This design was run with a modified .lib file in place of the original IHP SG13G2 PDK's. Gate delays, capacitances and power were changed (see the excerpt below), so these are not the results of the original IHP SG13G2. The PDK's .lef, .gds and wire RC files are unchanged.

--- config.mk ---
export PLATFORM = ihp-sg13g2
export DESIGN_NAME = amm_rr_arbiter
export DESIGN_NICKNAME = d
export VERILOG_FILES = /design/src/rtl/amm_rr_arbiter.sv
export SDC_FILE = /design/constraint.sdc
export NUM_CORES = 1
export LEC_CHECK = 0
export ABC_AREA = 1
export BUFFER_PORTS_ARGS = -buffer_cell sg13g2_buf_4
export CORE_MARGIN = 25
export CORE_UTILIZATION = 41
export DETAILED_ROUTE_END_ITERATION = 10
export LIB_FILES = /design/modified/sg13g2_stdcell_typ_1p20V_25C.lib
export PLACE_DENSITY = 0.88
export SLEW_MARGIN = 0
export SYNTH_ARGS = -nofsm -noshare
export SYNTH_HDL_FRONTEND = slang
export SYNTH_SLANG_ARGS = --single-unit
export TNS_END_PERCENT = 30
--- constraint.sdc ---
create_clock -name clk_i -period 2.2 [get_ports clk_i]
set_clock_uncertainty 0.2 [all_clocks]
set_input_delay 0.11 -clock clk_i [delete_from_list [all_inputs] [get_ports clk_i]]
set_output_delay 0.11 -clock clk_i [all_outputs]
set_load 0.01 [all_outputs]
--- src/rtl/amm_rr_arbiter.sv ---
`default_nettype none
// ============================================================================
// Module   : amm_rr_arbiter
// Purpose  : Round-robin sharing of one Avalon-MM slave among NUM_M masters,
//            with an in-order response FIFO routing pipelined read data back.
// Revision : 1.0 - initial release
// ============================================================================
module amm_rr_arbiter #(
    parameter int NUM_M    = 4,
    parameter int ADDR_W   = 8,
    parameter int DATA_W   = 64,
    parameter int BURST_W  = 2,
    parameter int MAX_PEND = 4
) (
    input  logic                      clk_i,
    input  logic                      rst_i,
    input  logic [NUM_M*ADDR_W-1:0]   m_address_i,
    input  logic [NUM_M-1:0]          m_read_i,
    input  logic [NUM_M-1:0]          m_write_i,
    input  logic [NUM_M*DATA_W-1:0]   m_writedata_i,
    input  logic [NUM_M*DATA_W/8-1:0] m_byteenable_i,
    input  logic [NUM_M*BURST_W-1:0]  m_burstcount_i,
    output logic [NUM_M-1:0]          m_waitrequest_o,
    output logic [DATA_W-1:0]         m_readdata_o,
    output logic [NUM_M-1:0]          m_readdatavalid_o,
    output logic [ADDR_W-1:0]         s_address_o,
    output logic                      s_read_o,
    output logic                      s_write_o,
    output logic [DATA_W-1:0]         s_writedata_o,
    output logic [DATA_W/8-1:0]       s_byteenable_o,
    output logic [BURST_W-1:0]        s_burstcount_o,
    input  logic                      s_waitrequest_i,
    input  logic [DATA_W-1:0]         s_readdata_i,
    input  logic                      s_readdatavalid_i
);

    localparam int c_be_w  = DATA_W / 8;
    localparam int c_id_w  = (NUM_M > 1) ? $clog2(NUM_M) : 1;
    localparam int c_ptr_w = (MAX_PEND > 1) ? $clog2(MAX_PEND) : 1;
    localparam int c_cnt_w = $clog2(MAX_PEND + 1);

    typedef enum logic [1:0] {
        ST_IDLE   = 2'd0,
        ST_CMD    = 2'd1,
        ST_WBURST = 2'd2
    } state_t;

    logic [ADDR_W-1:0]  w_addr  [NUM_M];
    logic [DATA_W-1:0]  w_wdata [NUM_M];
    logic [c_be_w-1:0]  w_be    [NUM_M];
    logic [BURST_W-1:0] w_bc    [NUM_M];

    for (genvar k = 0; k < NUM_M; k++) begin : g_unpack
        assign w_addr[k]  = m_address_i[k*ADDR_W +: ADDR_W];
        assign w_wdata[k] = m_writedata_i[k*DATA_W +: DATA_W];
        assign w_be[k]    = m_byteenable_i[k*c_be_w +: c_be_w];
        assign w_bc[k]    = m_burstcount_i[k*BURST_W +: BURST_W];
    end

    state_t             state_q, state_d;
    logic [c_id_w-1:0]  grant_q, grant_d;
    logic [c_id_w-1:0]  last_q, last_d;
    logic [BURST_W-1:0] beats_q, beats_d;
    logic [ADDR_W-1:0]  baddr_q, baddr_d;
    logic [BURST_W-1:0] bbc_q, bbc_d;

    logic [c_id_w-1:0]  fid_q [MAX_PEND];
    logic [BURST_W-1:0] fbc_q [MAX_PEND];
    logic [c_ptr_w-1:0] wptr_q, rptr_q;
    logic [c_cnt_w-1:0] cnt_q;
    logic [BURST_W-1:0] hrem_q;

    logic [NUM_M-1:0]   w_req;
    logic [c_id_w-1:0]  w_arb_id;
    logic               w_arb_hit;
    logic               w_full;
    logic               w_stall;
    logic               w_push;
    logic               w_pop;
    logic               w_rvalid;
    logic [BURST_W-1:0] w_head_bc;

    assign w_req  = m_read_i | m_write_i;
    assign w_full = (cnt_q == c_cnt_w'(MAX_PEND));

    // Search starts one past the previous winner so every requester is served in turn.
    always_comb begin
        logic [c_id_w-1:0] cand;
        w_arb_id  = last_q;
        w_arb_hit = 1'b0;
        for (int i = 1; i <= NUM_M; i++) begin
            cand = c_id_w'((int'(last_q) + i) % NUM_M);
            if (!w_arb_hit && w_req[cand]) begin
                w_arb_id  = cand;
                w_arb_hit = 1'b1;
            end
        end
    end

    always_comb begin
        state_d         = state_q;
        grant_d         = grant_q;
        last_d          = last_q;
        beats_d         = beats_q;
        baddr_d         = baddr_q;
        bbc_d           = bbc_q;
        m_waitrequest_o = '1;
        s_address_o     = '0;
        s_read_o        = 1'b0;
        s_write_o       = 1'b0;
        s_writedata_o   = '0;
        s_byteenable_o  = '0;
        s_burstcount_o  = '0;
        w_stall         = 1'b0;
        w_push          = 1'b0;
        case (state_q)
            ST_IDLE: begin
                if (w_arb_hit) begin
                    grant_d = w_arb_id;
                    last_d  = w_arb_id;
                    state_d = ST_CMD;
                end
            end
            ST_CMD: begin
                s_address_o    = w_addr[grant_q];
                s_writedata_o  = w_wdata[grant_q];
                s_byteenable_o = w_be[grant_q];
                s_burstcount_o = w_bc[grant_q];
                // Full check uses pre-pop occupancy: a read may wait one extra cycle.
                w_stall        = m_read_i[grant_q] && w_full;
                s_read_o       = m_read_i[grant_q] && !w_stall;
                s_write_o      = m_write_i[grant_q] && !m_read_i[grant_q];
                m_waitrequest_o[grant_q] = s_waitrequest_i | w_stall;
                if (s_read_o && !s_waitrequest_i) begin
                    w_push  = 1'b1;
                    state_d = ST_IDLE;
                end else if (s_write_o && !s_waitrequest_i) begin
                    if (w_bc[grant_q] == BURST_W'(1)) begin
                        state_d = ST_IDLE;
                    end else begin
                        beats_d = w_bc[grant_q] - BURST_W'(1);
                        baddr_d = w_addr[grant_q];
                        bbc_d   = w_bc[grant_q];
                        state_d = ST_WBURST;
                    end
                end
            end
            ST_WBURST: begin
                s_address_o    = baddr_q;
                s_burstcount_o = bbc_q;
                s_writedata_o  = w_wdata[grant_q];
                s_byteenable_o = w_be[grant_q];
                s_write_o      = m_write_i[grant_q];
                m_waitrequest_o[grant_q] = s_waitrequest_i;
                if (s_write_o && !s_waitrequest_i) begin
                    if (beats_q == BURST_W'(1)) begin
                        state_d = ST_IDLE;
                    end else begin
                        beats_d = beats_q - BURST_W'(1);
                    end
                end
            end
            default: state_d = ST_IDLE;
        endcase
    end

    // hrem_q==0 means the head entry has not yet returned any beat.
    always_comb begin
        w_head_bc         = (hrem_q == '0) ? fbc_q[rptr_q] : hrem_q;
        w_rvalid          = s_readdatavalid_i && (cnt_q != '0) && !rst_i;
        w_pop             = w_rvalid && (w_head_bc == BURST_W'(1));
        m_readdatavalid_o = '0;
        if (w_rvalid) begin
            m_readdatavalid_o[fid_q[rptr_q]] = 1'b1;
        end
    end

    assign m_readdata_o = s_readdata_i;

    always_ff @(posedge clk_i) begin
        if (rst_i) begin
            state_q <= ST_IDLE;
            grant_q <= '0;
            last_q  <= c_id_w'(NUM_M - 1);
            beats_q <= '0;
            baddr_q <= '0;
            bbc_q   <= '0;
            wptr_q  <= '0;
            rptr_q  <= '0;
            cnt_q   <= '0;
            hrem_q  <= '0;
        end else begin
            state_q <= state_d;
            grant_q <= grant_d;
            last_q  <= last_d;
            beats_q <= beats_d;
            baddr_q <= baddr_d;
            bbc_q   <= bbc_d;
            if (w_push) begin
                wptr_q <= wptr_q + c_ptr_w'(1);
            end
            if (w_rvalid) begin
                hrem_q <= w_pop ? '0 : (w_head_bc - BURST_W'(1));
            end
            if (w_pop) begin
                rptr_q <= rptr_q + c_ptr_w'(1);
            end
            cnt_q <= cnt_q + c_cnt_w'(w_push) - c_cnt_w'(w_pop);
        end
    end

    always_ff @(posedge clk_i) begin
        if (w_push) begin
            fid_q[wptr_q] <= grant_q;
            fbc_q[wptr_q] <= w_bc[grant_q];
        end
    end

    a_rdv_without_pending : assert property (@(posedge clk_i) disable iff (rst_i)
        !(s_readdatavalid_i && (cnt_q == '0)));

endmodule
`default_nettype wire

--- ihp-sg13g2_excerpts/config.mk ---
# From ihp-sg13g2/config.mk (excerpt)
# A value set with ?= is a default, which the design's own settings replace.
export DONT_USE_CELLS += \
sg13g2_lgcp_1 \
sg13g2_sighold \
sg13g2_slgcp_1 \
sg13g2_dfrbp_2
export CORE_MARGIN ?= 17.5
export PLACE_DENSITY ?= 0.65
export MIN_ROUTING_LAYER    ?= Metal2
export MAX_ROUTING_LAYER    ?= Metal5
--- ihp-sg13g2_excerpts/tech.lef ---
# From ihp-sg13g2/lef/sg13g2_tech.lef (excerpt)
LAYER Metal2
  TYPE ROUTING ;
  DIRECTION VERTICAL ;
  PITCH 0.48 ;
  WIDTH 0.20 ;
END Metal2
LAYER Metal3
  TYPE ROUTING ;
  DIRECTION HORIZONTAL ;
  PITCH 0.42 ;
  WIDTH 0.20 ;
END Metal3
LAYER Metal4
  TYPE ROUTING ;
  DIRECTION VERTICAL ;
  PITCH 0.48 ;
  WIDTH 0.20 ;
END Metal4
LAYER Metal5
  TYPE ROUTING ;
  DIRECTION HORIZONTAL ;
  PITCH 0.42 ;
  WIDTH 0.20 ;
END Metal5
# From ihp-sg13g2/lef/sg13g2_stdcell.lef (excerpt)
SITE CoreSite
  CLASS CORE ;
  SIZE 0.48 BY 3.78 ;
END CoreSite
--- ihp-sg13g2_excerpts/setRC.tcl ---
# From ihp-sg13g2/setRC.tcl (excerpt)
# Resistance in kohm and capacitance in pF, per um of wire. Final timing uses extracted values instead.
set_layer_rc -layer Metal2 -resistance 2.53519E-03 -capacitance 1.69121E-04
set_layer_rc -layer Metal3 -resistance 1.54329E-03 -capacitance 1.82832E-04
set_layer_rc -layer Metal4 -resistance 6.31424E-04 -capacitance 1.66454E-04
set_layer_rc -layer Metal5 -resistance 6.84051E-04 -capacitance 8.57431E-05
set_wire_rc -signal -resistance 2.07259E-03 -capacitance 1.73072E-04
set_wire_rc -clock -resistance 2.48603E-03 -capacitance 1.44812E-04
--- ihp-sg13g2_excerpts/modified/cells.lib ---
/* modified .lib (not the original values) */
/* Excerpt of the modified library that the flow read. Cells: for some kinds of gate, the type with
   the most instances after synthesis. It also covers part of the worst setup path after layout.
   Some of that path's arcs have their delay table, with only the index points near the path's slews
   and loads. The other tables are samples, cut to their first index points. Everything else is left
   out. */
/* /design/modified/sg13g2_stdcell_typ_1p20V_25C.lib (modified) */
library (sg13g2_stdcell_typ_1p20V_25C) {
  delay_model : table_lookup;
  capacitive_load_unit (1,pf);
  leakage_power_unit : "1pW";
  time_unit : "1ns";
  voltage_unit : "1V";
  nom_voltage : 1.2;
  power_lut_template (POWER_7x7ds1) {
    variable_1 : input_transition_time;
    variable_2 : total_output_net_capacitance;
  }
  lu_table_template (TIMING_DELAY_7x7ds1) {
    variable_1 : input_net_transition;
    variable_2 : total_output_net_capacitance;
  }
  power_lut_template (passive_POWER_7x1ds1) {
    variable_1 : input_transition_time;
  }
  cell (sg13g2_a21oi_1) {
    area : 9.072;
    pin (Y) {
      direction : "output";
      function : "!((A1*A2)+B1)";
      max_capacitance : 0.3;
      timing () {
        related_pin : "A2";
        timing_sense : negative_unate;
        timing_type : combinational;
        cell_rise (TIMING_DELAY_7x7ds1) {
          index_1 ("0.0186, 0.0966, 0.174");
          index_2 ("0.001, 0.0234");
          values ( \
            "0.0516488, 0.175264", \
            "0.078137, 0.206459", \
            "0.0941278, 0.232627" \
          );
        }
      }
    }
    pin (A1) {
      direction : "input";
      capacitance : 0.00415921;
    }
    pin (A2) {
      direction : "input";
      capacitance : 0.0042083;
    }
    pin (B1) {
      direction : "input";
      capacitance : 0.00397204;
    }
  }
  cell (sg13g2_a22oi_1) {
    area : 10.8486;
    cell_leakage_power : 58.3233;
    pin (Y) {
      direction : "output";
      function : "!((A1*A2)+(B1*B2))";
      max_capacitance : 0.3;
      internal_power () {
        related_pin : "B2";
        rise_power (POWER_7x7ds1) {
          index_1 ("0.0186, 0.0966");
          index_2 ("0.001, 0.0234");
          values ( \
            "0.00177469, 0.00194227", \
            "0.00159308, 0.0017872" \
          );
        }
      }
    }
    pin (A1) {
      direction : "input";
      capacitance : 0.00428298;
    }
    pin (A2) {
      direction : "input";
      capacitance : 0.00427205;
    }
    pin (B1) {
      direction : "input";
      capacitance : 0.00419226;
    }
    pin (B2) {
      direction : "input";
      capacitance : 0.00416124;
    }
  }
  cell (sg13g2_and2_1) {
    area : 9.072;
    cell_leakage_power : 99.0792;
    pin (X) {
      direction : "output";
      function : "(A*B)";
      max_capacitance : 0.3;
      timing () {
        related_pin : "A";
        timing_sense : positive_unate;
        timing_type : combinational;
        cell_rise (TIMING_DELAY_7x7ds1) {
          index_1 ("0.0186, 0.0966, 0.174");
          index_2 ("0.001, 0.0234, 0.039");
          values ( \
            "0.0934795, 0.190466, 0.252087", \
            "0.138867, 0.237225, 0.29874", \
            "0.168652, 0.268175, 0.330008" \
          );
        }
      }
    }
    pin (A) {
      direction : "input";
      capacitance : 0.00251713;
    }
    pin (B) {
      direction : "input";
      capacitance : 0.00251076;
    }
  }
  cell (sg13g2_buf_1) {
    area : 7.2576;
    cell_leakage_power : 71.7061;
    pin (X) {
      direction : "output";
      function : "A";
      max_capacitance : 0.3;
      timing () {
        related_pin : "A";
        timing_sense : positive_unate;
        timing_type : combinational;
        cell_rise (TIMING_DELAY_7x7ds1) {
          index_1 ("0.0186, 0.0966, 0.174, 0.3294");
          index_2 ("0.0234, 0.039, 0.0648");
          values ( \
            "0.0980178, 0.135057, 0.196196", \
            "0.126844, 0.163944, 0.224986", \
            "0.145162, 0.182192, 0.243337", \
            "0.172298, 0.209258, 0.270127" \
          );
        }
      }
      internal_power () {
        related_pin : "A";
        rise_power (POWER_7x7ds1) {
          index_1 ("0.0186, 0.0966, 0.174");
          index_2 ("0.001, 0.0234, 0.039");
          values ( \
            "0.00497155, 0.00532825, 0.00531908", \
            "0.00473545, 0.00502783, 0.00509464", \
            "0.0047685, 0.00498299, 0.00499049" \
          );
        }
      }
    }
    pin (A) {
      direction : "input";
      capacitance : 0.00224076;
    }
  }
  cell (sg13g2_dfrbpq_1) {
    area : 48.9888;
    cell_leakage_power : 250.153;
    pin (Q) {
      direction : "output";
      function : "IQ";
      max_capacitance : 0.3;
      timing () {
        related_pin : "CLK";
        timing_sense : non_unate;
        timing_type : rising_edge;
        cell_fall (TIMING_DELAY_7x7ds1) {
          index_1 ("0.0186, 0.0966");
          index_2 ("0.039, 0.0648, 0.108");
          values ( \
            "0.185236, 0.228653, 0.301304", \
            "0.214018, 0.257413, 0.329949" \
          );
        }
      }
    }
    pin (CLK) {
      direction : "input";
      capacitance : 0.00252041;
      internal_power () {
        rise_power (passive_POWER_7x1ds1) {
          index_1 ("0.0186, 0.0966");
          values ( \
            "0.00751182, 0.00724914" \
          );
        }
      }
    }
    pin (D) {
      direction : "input";
      capacitance : 0.00129185;
    }
    pin (RESET_B) {
      direction : "input";
      capacitance : 0.00462886;
    }
    ff (IQ,IQN) {
      clear : "RESET_B'";
      clocked_on : "CLK";
      next_state : "D";
    }
  }
  cell (sg13g2_inv_1) {
    area : 5.4432;
    cell_leakage_power : 51.0326;
    pin (Y) {
      direction : "output";
      function : "!(A)";
      max_capacitance : 0.3;
      timing () {
        related_pin : "A";
        timing_sense : negative_unate;
        timing_type : combinational;
        cell_rise (TIMING_DELAY_7x7ds1) {
          index_1 ("0.0186, 0.0966, 0.174");
          index_2 ("0.001, 0.0234, 0.039");
          values ( \
            "0.0180969, 0.0747093, 0.112761", \
            "0.0350534, 0.112094, 0.151661", \
            "0.0435242, 0.141706, 0.185889" \
          );
        }
      }
    }
    pin (A) {
      direction : "input";
      capacitance : 0.00329757;
    }
  }
  cell (sg13g2_mux2_1) {
    area : 18.144;
    cell_leakage_power : 150.267;
    pin (X) {
      direction : "output";
      function : "(!S*A0)+(S*A1)";
      max_capacitance : 0.3;
      timing () {
        related_pin : "A0";
        timing_sense : positive_unate;
        timing_type : combinational;
        cell_rise (TIMING_DELAY_7x7ds1) {
          index_1 ("0.0186, 0.0966");
          index_2 ("0.001, 0.0234, 0.039");
          values ( \
            "0.0886492, 0.167891, 0.2177", \
            "0.128499, 0.208114, 0.258031" \
          );
        }
      }
    }
    pin (A0) {
      direction : "input";
      capacitance : 0.00258591;
    }
    pin (A1) {
      direction : "input";
      capacitance : 0.00268269;
    }
    pin (S) {
      direction : "input";
      capacitance : 0.00469679;
    }
  }
  cell (sg13g2_nand2_1) {
    area : 7.2576;
    cell_leakage_power : 64.184;
    pin (Y) {
      direction : "output";
      function : "!(A*B)";
      max_capacitance : 0.3;
      timing () {
        related_pin : "A";
        timing_sense : negative_unate;
        timing_type : combinational;
        cell_rise (TIMING_DELAY_7x7ds1) {
          index_1 ("0.0186, 0.0966");
          index_2 ("0.001, 0.0234");
          values ( \
            "0.0247626, 0.0946777", \
            "0.0476391, 0.141169" \
          );
        }
      }
    }
    pin (A) {
      direction : "input";
      capacitance : 0.00372285;
    }
    pin (B) {
      direction : "input";
      capacitance : 0.00384177;
    }
  }
  cell (sg13g2_nor2_1) {
    area : 7.2576;
    cell_leakage_power : 48.0956;
    pin (Y) {
      direction : "output";
      function : "!(A+B)";
      max_capacitance : 0.3;
    }
    pin (A) {
      direction : "input";
      capacitance : 0.00279743;
    }
    pin (B) {
      direction : "input";
      capacitance : 0.00268554;
    }
  }
  cell (sg13g2_nor2_2) {
    area : 10.8864;
    pin (Y) {
      direction : "output";
      function : "!(A+B)";
      max_capacitance : 0.3;
      timing () {
        related_pin : "A";
        timing_sense : negative_unate;
        timing_type : combinational;
        cell_rise (TIMING_DELAY_7x7ds1) {
          index_1 ("0.0966, 0.174, 0.3294");
          index_2 ("0.001, 0.0234, 0.039");
          values ( \
            "0.0658645, 0.143743, 0.192204", \
            "0.0783199, 0.168767, 0.220054", \
            "0.0930734, 0.208407, 0.267396" \
          );
        }
      }
    }
    pin (A) {
      direction : "input";
      capacitance : 0.00533905;
    }
    pin (B) {
      direction : "input";
      capacitance : 0.00515597;
    }
  }
  cell (sg13g2_o21ai_1) {
    area : 9.072;
    cell_leakage_power : 75.984;
    pin (Y) {
      direction : "output";
      function : "!((A1+A2)*B1)";
      max_capacitance : 0.3;
      timing () {
        related_pin : "A1";
        timing_sense : negative_unate;
        timing_type : combinational;
        cell_rise (TIMING_DELAY_7x7ds1) {
          index_1 ("0.0186, 0.0966");
          index_2 ("0.001, 0.0234");
          values ( \
            "0.0728572, 0.243753", \
            "0.10393, 0.279075" \
          );
        }
      }
    }
    pin (A1) {
      direction : "input";
      capacitance : 0.00357384;
    }
    pin (A2) {
      direction : "input";
      capacitance : 0.00354104;
    }
    pin (B1) {
      direction : "input";
      capacitance : 0.00340221;
    }
  }
  cell (sg13g2_or3_1) {
    area : 12.7008;
    cell_leakage_power : 73.1538;
    pin (X) {
      direction : "output";
      function : "(A+B+C)";
      max_capacitance : 0.3;
      timing () {
        related_pin : "A";
        timing_sense : positive_unate;
        timing_type : combinational;
        cell_rise (TIMING_DELAY_7x7ds1) {
          index_1 ("0.0186, 0.0966, 0.174");
          index_2 ("0.001, 0.0234");
          values ( \
            "0.0619741, 0.126909", \
            "0.101224, 0.166538", \
            "0.127909, 0.194271" \
          );
        }
      }
    }
    pin (A) {
      direction : "input";
      capacitance : 0.00321685;
    }
    pin (B) {
      direction : "input";
      capacitance : 0.00313426;
    }
    pin (C) {
      direction : "input";
      capacitance : 0.00297982;
    }
  }
  cell (sg13g2_tiehi) {
    area : 7.2576;
    cell_leakage_power : 36.5816;
    pin (L_HI) {
      direction : "output";
      function : "1";
    }
  }
  cell (sg13g2_xnor2_1) {
    area : 14.5152;
    cell_leakage_power : 85.6975;
    pin (Y) {
      direction : "output";
      function : "!(A^B)";
      max_capacitance : 0.3;
      timing () {
        related_pin : "A";
        timing_sense : non_unate;
        timing_type : combinational;
        cell_rise (TIMING_DELAY_7x7ds1) {
          index_1 ("0.0186, 0.0966, 0.174");
          index_2 ("0.001, 0.0234, 0.039");
          values ( \
            "0.0674512, 0.231155, 0.34267", \
            "0.101603, 0.271043, 0.38301", \
            "0.122819, 0.305495, 0.418429" \
          );
        }
      }
    }
    pin (A) {
      direction : "input";
      capacitance : 0.0062964;
    }
    pin (B) {
      direction : "input";
      capacitance : 0.00569891;
    }
  }
}
Results with the modified .lib:
# After elaboration in Yosys (flattened, before gate mapping)
# Memories as Yosys holds them, arrays and structs flattened. A register that Yosys moved wholly into a read port is not among the register bits.
# Cells that the tools add are included.
# W data, S select, Z words.
# word_totals
n_memories,2
elab_cells,151
register_bits,27
output_inout_bits,156
input_bits,404
latch_bits,0
mem_bits_rw,16
rom_bits,0
# memory_table
memory,words,word_bits,read_ports,rd_clocked_by_memory_dff,write_ports,line_no,source
fbc_q,4,2,1,1,1,68,logic [BURST_W-1:0] fbc_q [MAX_PEND];
fid_q,4,2,1,1,1,67,logic [c_id_w-1:0] fid_q [MAX_PEND];
# classes
div_mod_pow,0
eq_ne,14
mul,0
addsub,11
bitwise,8
n_mux,67
magnitude_cmp,9
shifts,0
reduce_logical,30
# op_table
op,n
$mux W64,3
$bmux W64 S2,1
$mux W2,23
$mux W8,5
$bmux W8 S2,2
$lt A2 B3 Y1 const B,6
$mux W1,17
$pmux W8 S2,1
$logic_and A1 B1 Y1,14
$ne A2 B2 Y1 const B,7
$bmux W1 S2,6
$or A4 B4 Y4,3
$add A2 B1 Y2 const B,4
$eq A2 B1 Y1 const B,4
$pmux W2 S2,2
$pmux W4 S2,1
$reduce_and A4 Y1,2
$logic_not A1 Y1,7
$pmux W2 S3,1
$reduce_and A6 Y1,1
$sub A2 B1 Y2 const B,3
$add A2 B2 Y2 const B,2
$bmux W2 S2,1
$demux W1 S2,2
18 further kinds,21

# Logic depth before layout (Yosys ltp)
# depth
depth_word,15
mapped_depth,16
depth_no_buf,15

# Least setup slack after synthesis
# OpenSTA, ideal clock, no wires.
# synth_timing
path_type,reg-to-reg
startpoint,reg grant_q[1]
endpoint,reg baddr_q[6]
setup_ns,0.093
path_stages_with_launch,15
slack_ns,0.689
synth_period_minus_slack_ns,1.511
required_ns,1.907
arrival_ns,1.218
path_buffers,3
cell_sequence,dfrbpq_1 buf_8 inv_8 nor2_2 buf_8 inv_4 o21ai_1 nor2_2 inv_4 nor2_2 nor3_1 nand2_2 buf_8 o21ai_1 a21oi_1
# synth_via
elab_chain_len,8
elab_cells_between_ends,22
classes_between,eq/ne (1); mux (10); bitwise (3); reduce/logical (8)
# synth_lines
element,line_no,source
start: declaration,61,"logic [c_id_w-1:0] grant_q, grant_d;"
start signal: assignment,194,grant_q <= grant_d;
branches (longest 8 deep; another with $reduce_and A4 Y1),-,
end signal: assignment,197,baddr_q <= baddr_d;
end: declaration,64,"logic [ADDR_W-1:0] baddr_q, baddr_d;"
# Parallel ways; which one is timed is not known. The select of a mux whose other input is x is not followed.
# A chain may end at the register's enable or synchronous reset.

# Worst setup path after layout
# layout_timing
startpoint,reg grant_q[1]
endpoint,out s_writedata_o[25]
# layout_via
elab_chain_len,5
# layout_lines
element,line_no,source
$not A2 Y3 (not written as such),"126, 151",
$bmux W64 S2,"126, 151",
$mux W64 (not written as such) (2 in a row),"126, 151",
$mux W64,-,
end: declaration,29,"output logic [DATA_W-1:0] s_writedata_o,"
# Every way passes these cells. The select of a mux whose other input is x is not followed.

# Use of the excerpt's cells after synthesis
# synth_cell_usage
lib_cell,n,area_um2
a22oi_1,158,1714.1
a21oi_1,129,1170.3
buf_1,108,783.8
nand2_1,59,428.2
nor2_1,51,370.1
dfrbpq_1,45,2204.5
inv_1,42,228.6
o21ai_1,30,272.2
nor2_2,11,119.8
xnor2_1,2,29.0
mux2_1,1,18.1
or3_1,1,12.7
and2_1,1,9.1
tiehi,1,7.3
other types (16),75,889.1
all cells,714,8256.8

# Worst setup path after layout, arc by arc
# Loads are pin plus wire capacitance. Wire resistance can move a delay away from a plain table lookup.
# layout_path_start
path_type,reg-to-output
launch_clk_at_ns,0.1393
# layout_arcs
lib_cell,pins,edge_in_out,wire_delay_in_ns,input_slew_ns,fanout,load_cap_pF,cell_delay_ns
dfrbpq_1,CLK->Q,rise->fall,0.0000,0.0227,5,0.0488,0.2029
nor2_2,A->Y,fall->rise,0.0002,0.1170,4,0.0227,0.1476
buf_1,A->X,rise->rise,0.0001,0.1217,7,0.0341,0.1578
buf_1,A->X,rise->rise,0.0003,0.1231,8,0.0527,0.2013
buf_1,A->X,rise->rise,0.0021,0.1865,5,0.0240,0.1487
buf_1,A->X,rise->rise,0.0003,0.0892,8,0.0410,0.1658
buf_1,A->X,rise->rise,0.0002,0.1462,6,0.0355,0.1671
a22oi_1,A1->Y,rise->fall,0.0002,0.1278,1,0.0049,0.0975
a21oi_1,A2->Y,fall->rise,0.0000,0.0683,1,0.0147,0.1456
buf_4,A->X,rise->rise,0.0004,0.1452,1,0.0137,0.1205
# layout_capture
arrival_ns,1.6983
required_ns,1.8900
slack_ns,0.1917

Results with the modified .lib:
==> flow_summary.json <==
{
  "dr.pass1.iters": 5,
  "tap-cell-count": 0,
  "cp.required_ns": 1.89,
  "routed_wl_um": 48400,
  "tightest_slew_ns": 0.408,
  "nNetsFinal": 1561,
  "seqCellArea_mm2": 0.00220,
  "multi_input_area_mm2": 0.00473,
  "clock_sinks": 45,
  "routed_via_density": 6.39,
  "antennaDiodeCount": 0,
  "seq_power_share_pct": 23.8,
  "drive_gt1_share_pct": 41.4,
  "clk_latency_ns": 0.14,
  "synth-seq-cells": 45,
  "grt_antenna_before_repair": 0,
  "setup_ws_ns": 0.192,
  "rows": 37,
  "setup_viol": 0,
  "root_buffer": "buf_8",
  "cts-resized-gates": 0,
  "detail-route-antenna-nets": 0,
  "dieArea_mm2": 0.0368,
  "hp-class": "input pin to output pin",
  "wl_metal2_um": 22000,
  "cts_buffers": 9,
  "overflow": 0,
  "die_w_um": 192,
  "intPower_w": 0.00216,
  "pre_cts_ws_ns": 0.318,
  "die_y_um": 192,
  "syn_to_final_growth_pct": 77.4,
  "finalCriticalPeriod_ns": 2.01,
  "combinationalPowerShare_pct": 64.5,
  "synth_area_mm2": 0.00826,
  "min-delay-start": "s_readdata_i[28]",
  "slew_viol_final": 0,
  "metal4_length_um": 5420,
  "fillers": 977,
  "p_per_area_mw_per_mm2": 280,
  "grt_util_all_layers_pct": 16.7,
  "grt_pass1_wl_um": 63700,
  "layout.cells.non_filler": 1158,
  "yosysSeqAreaShare_pct": 26.7,
  "cts_tree": "done",
  "cts.path.max_buffers": 2,
  "gp_congestion": 0.767,
  "clkPwrFrac_pct": 11.8,
  "synth.distinct_cells": 30,
  "avgSynthCellArea_um2": 11.6,
  "finalCritPeriodShare_pct": 91.3,
  "synth_cells": 714,
  "timing.setup.critical_path_class": "flop to output pin",
  "timing.fmax_mhz": 498,
  "placed_cells_incl_taps": 1145,
  "crit_fanout": 8,
  "drv_fanout": 0,
  "coreArea_mm2": 0.0197,
  "vias": 7402,
  "r2r_start": "last_q[0]",
  "grt_pass1_vias": 6793,
  "hpwl_um": 44800,
  "cp-end-kind": "output pin",
  "arrival_ns": 1.70,
  "metal3_length_um": 20000,
  "hold_viol": 0,
  "max_slew_margin_pct": 83.7,
  "peakVddDrop_mv": 4.95,
  "cts_max_level": 3,
  "drv_cap": 0,
  "initial_core_util_pct": 41.9,
  "drc": 0,
  "cts.clk_slew.worst_paths_ns": 0.02,
  "status": "completed",
  "fin_tns_setup_ns": 0,
  "leakagePower_nw": 278,
  "portBuffers": 431,
  "ys.warnings.count": 1,
  "synth_top_area_share_pct": 26.7,
  "swShare_pct": 47.3,
  "placed_area_mm2": 0.0144,
  "io_pins": 560,
  "wire_per_inst_um": 41.8,
  "grt_max_degree": 9,
  "synth_top_area_cell": "dfrbpq_1",
  "fin_area_mm2": 0.0147,
  "cp-start-kind": "flop",
  "synthTopCellsByArea": "dfrbpq_1 27%, a22oi_1 21%, a21oi_1 14%, buf_1 9.5%, nand2_1 5.2%",
  "ys.flop_type": "dfrbpq_1",
  "p_switching_w": 0.00194,
  "rsz0062_at_grt": "false",
  "drtIter0Drc": 827,
  "cp-startpoint": "grant_q[1]"
}
## Yosys cell counts (all sizes together), types with 2 or more instances
cell type and instances:
nor2 62, a22oi 158, nand2b 4, nand3 11, dfrbpq 45, o21ai 30, inv 50, nor2b 8
buf 121, nor3 22, xnor2 2, xor2 2, a21oi 131, nand2 63
## power groups by stage
stage / Clock (W) / Combinational [W] / Sequential (W)
2_1_floorplan: 0 / 0.00140 / 0.000945
3_3_place_gp: 0 / 0.00258 / 0.000976
3_5_place_dp: 0 / 0.00263 / 0.000980
4_1_cts: 0.000491 / 0.00264 / 0.000976
5_1_grt: 0.000519 / 0.00287 / 0.000988
6_report: 0.000483 / 0.00265 / 0.000977
## metrics by stage
stage                     utilization (%)  hold slack, ns  total power [W]
after floorplan                         -          0.0210          0.00235
after detailed placement             73.0          0.0200          0.00361
final                                74.3          0.0200          0.00411
after CTS                            74.3          0.0200          0.00410
after global placement               73.0          0.0200          0.00356
after global routing                 74.3          0.0201          0.00437
## logic make-up (layout without fill, tap and decap cells)
group | after synthesis | in the layout | share of synthesized area, %
compound gates | 320 | 320 | 38.7
simple gates | 172 | 172 | 17.6
flops | 45 | 45 | 26.7
other cells | 1 | 45 | 0.0879
buf+inv | 171 | 571 | 16.0
mux | 1 | 1 | 0.220
xor+xnor | 4 | 4 | 0.703
## sequential cells by signal (all words and copies together) (netlist names), 3 cells and up, named ones only
signal / count
fbc_q: 8
baddr_q: 8
fid_q: 8
cnt_q: 3
## timing repair
action	4_1_cts	5_1_grt
setup buffers	0	0
endpoints found under the setup margin	0	0
hold buffers	1	0
endpoints found under the hold margin	3	0
## worst max-delay path, cell delays in order, from the launching register on
cell	delay, ns
dfrbpq_1	0.20
nor2_2	0.15
buf_1	0.16
buf_1	0.20
buf_1	0.15
buf_1	0.17
buf_1	0.17
a22oi_1	0.10
a21oi_1	0.15
buf_4	0.12
## path summary, 6_finish.rpt
kind / end / cells after the start / slack (ns)
worst max register to register: last_q[1] / 12 / 0.30
worst max-delay path: s_writedata_o[25] / 9 / 0.19
worst min register to register: baddr_q[1] / 2 / 0.04
worst min-delay path: m_readdata_o[28] / 0 / 0.02
## metal layers
layer,track usage (%),part of all wire [%],vias up
Metal3,23.3,41,507
Metal1,-,-,3383
Metal5,1.34,2.2,-
Metal2,40.6,45,3462
Metal4,3.87,11,50
## cell usage in the layout (no fill, tap or decap)
cell type      netlist  routed
buf_4                5     431
a21oi_2              2       2
inv_1               42      42
nor3_2               7       7
inv_4                3       3
a22oi_1            158     158
nor3_1              15      15
nand2_2              4       4
inv_2                3       3
nor2_2              11      11
nor2b_1              6       6
a21oi_1            129     129
dlygate4sd3_1        0       1
mux2_1               1       1
or3_1                1       1
nand2_1             59      59
and2_1               1       1
xnor2_1              2       2
tiehi                1      45
nor2_1              51      51
nand2b_1             4       4
buf_2                3       5
inv_8                2       2
xor2_1               2       2
buf_8                5       9
o21ai_1             30      30
buf_1              108      75
nor2b_2              2       2
a21o_1               1       1
nand3_1             11      11
dfrbpq_1            45      45
## cell type report
type | instances | share of cell area (%)
multi-input cells | 497 | 32.3
clock buffers | 12 | 1.63
inverters | 50 | 2.18
repair buffers | 509 | 46.6
tie cells | 45 | 2.23
flip-flops and latches | 45 | 15.0
(Power assumes the default switching activity.)
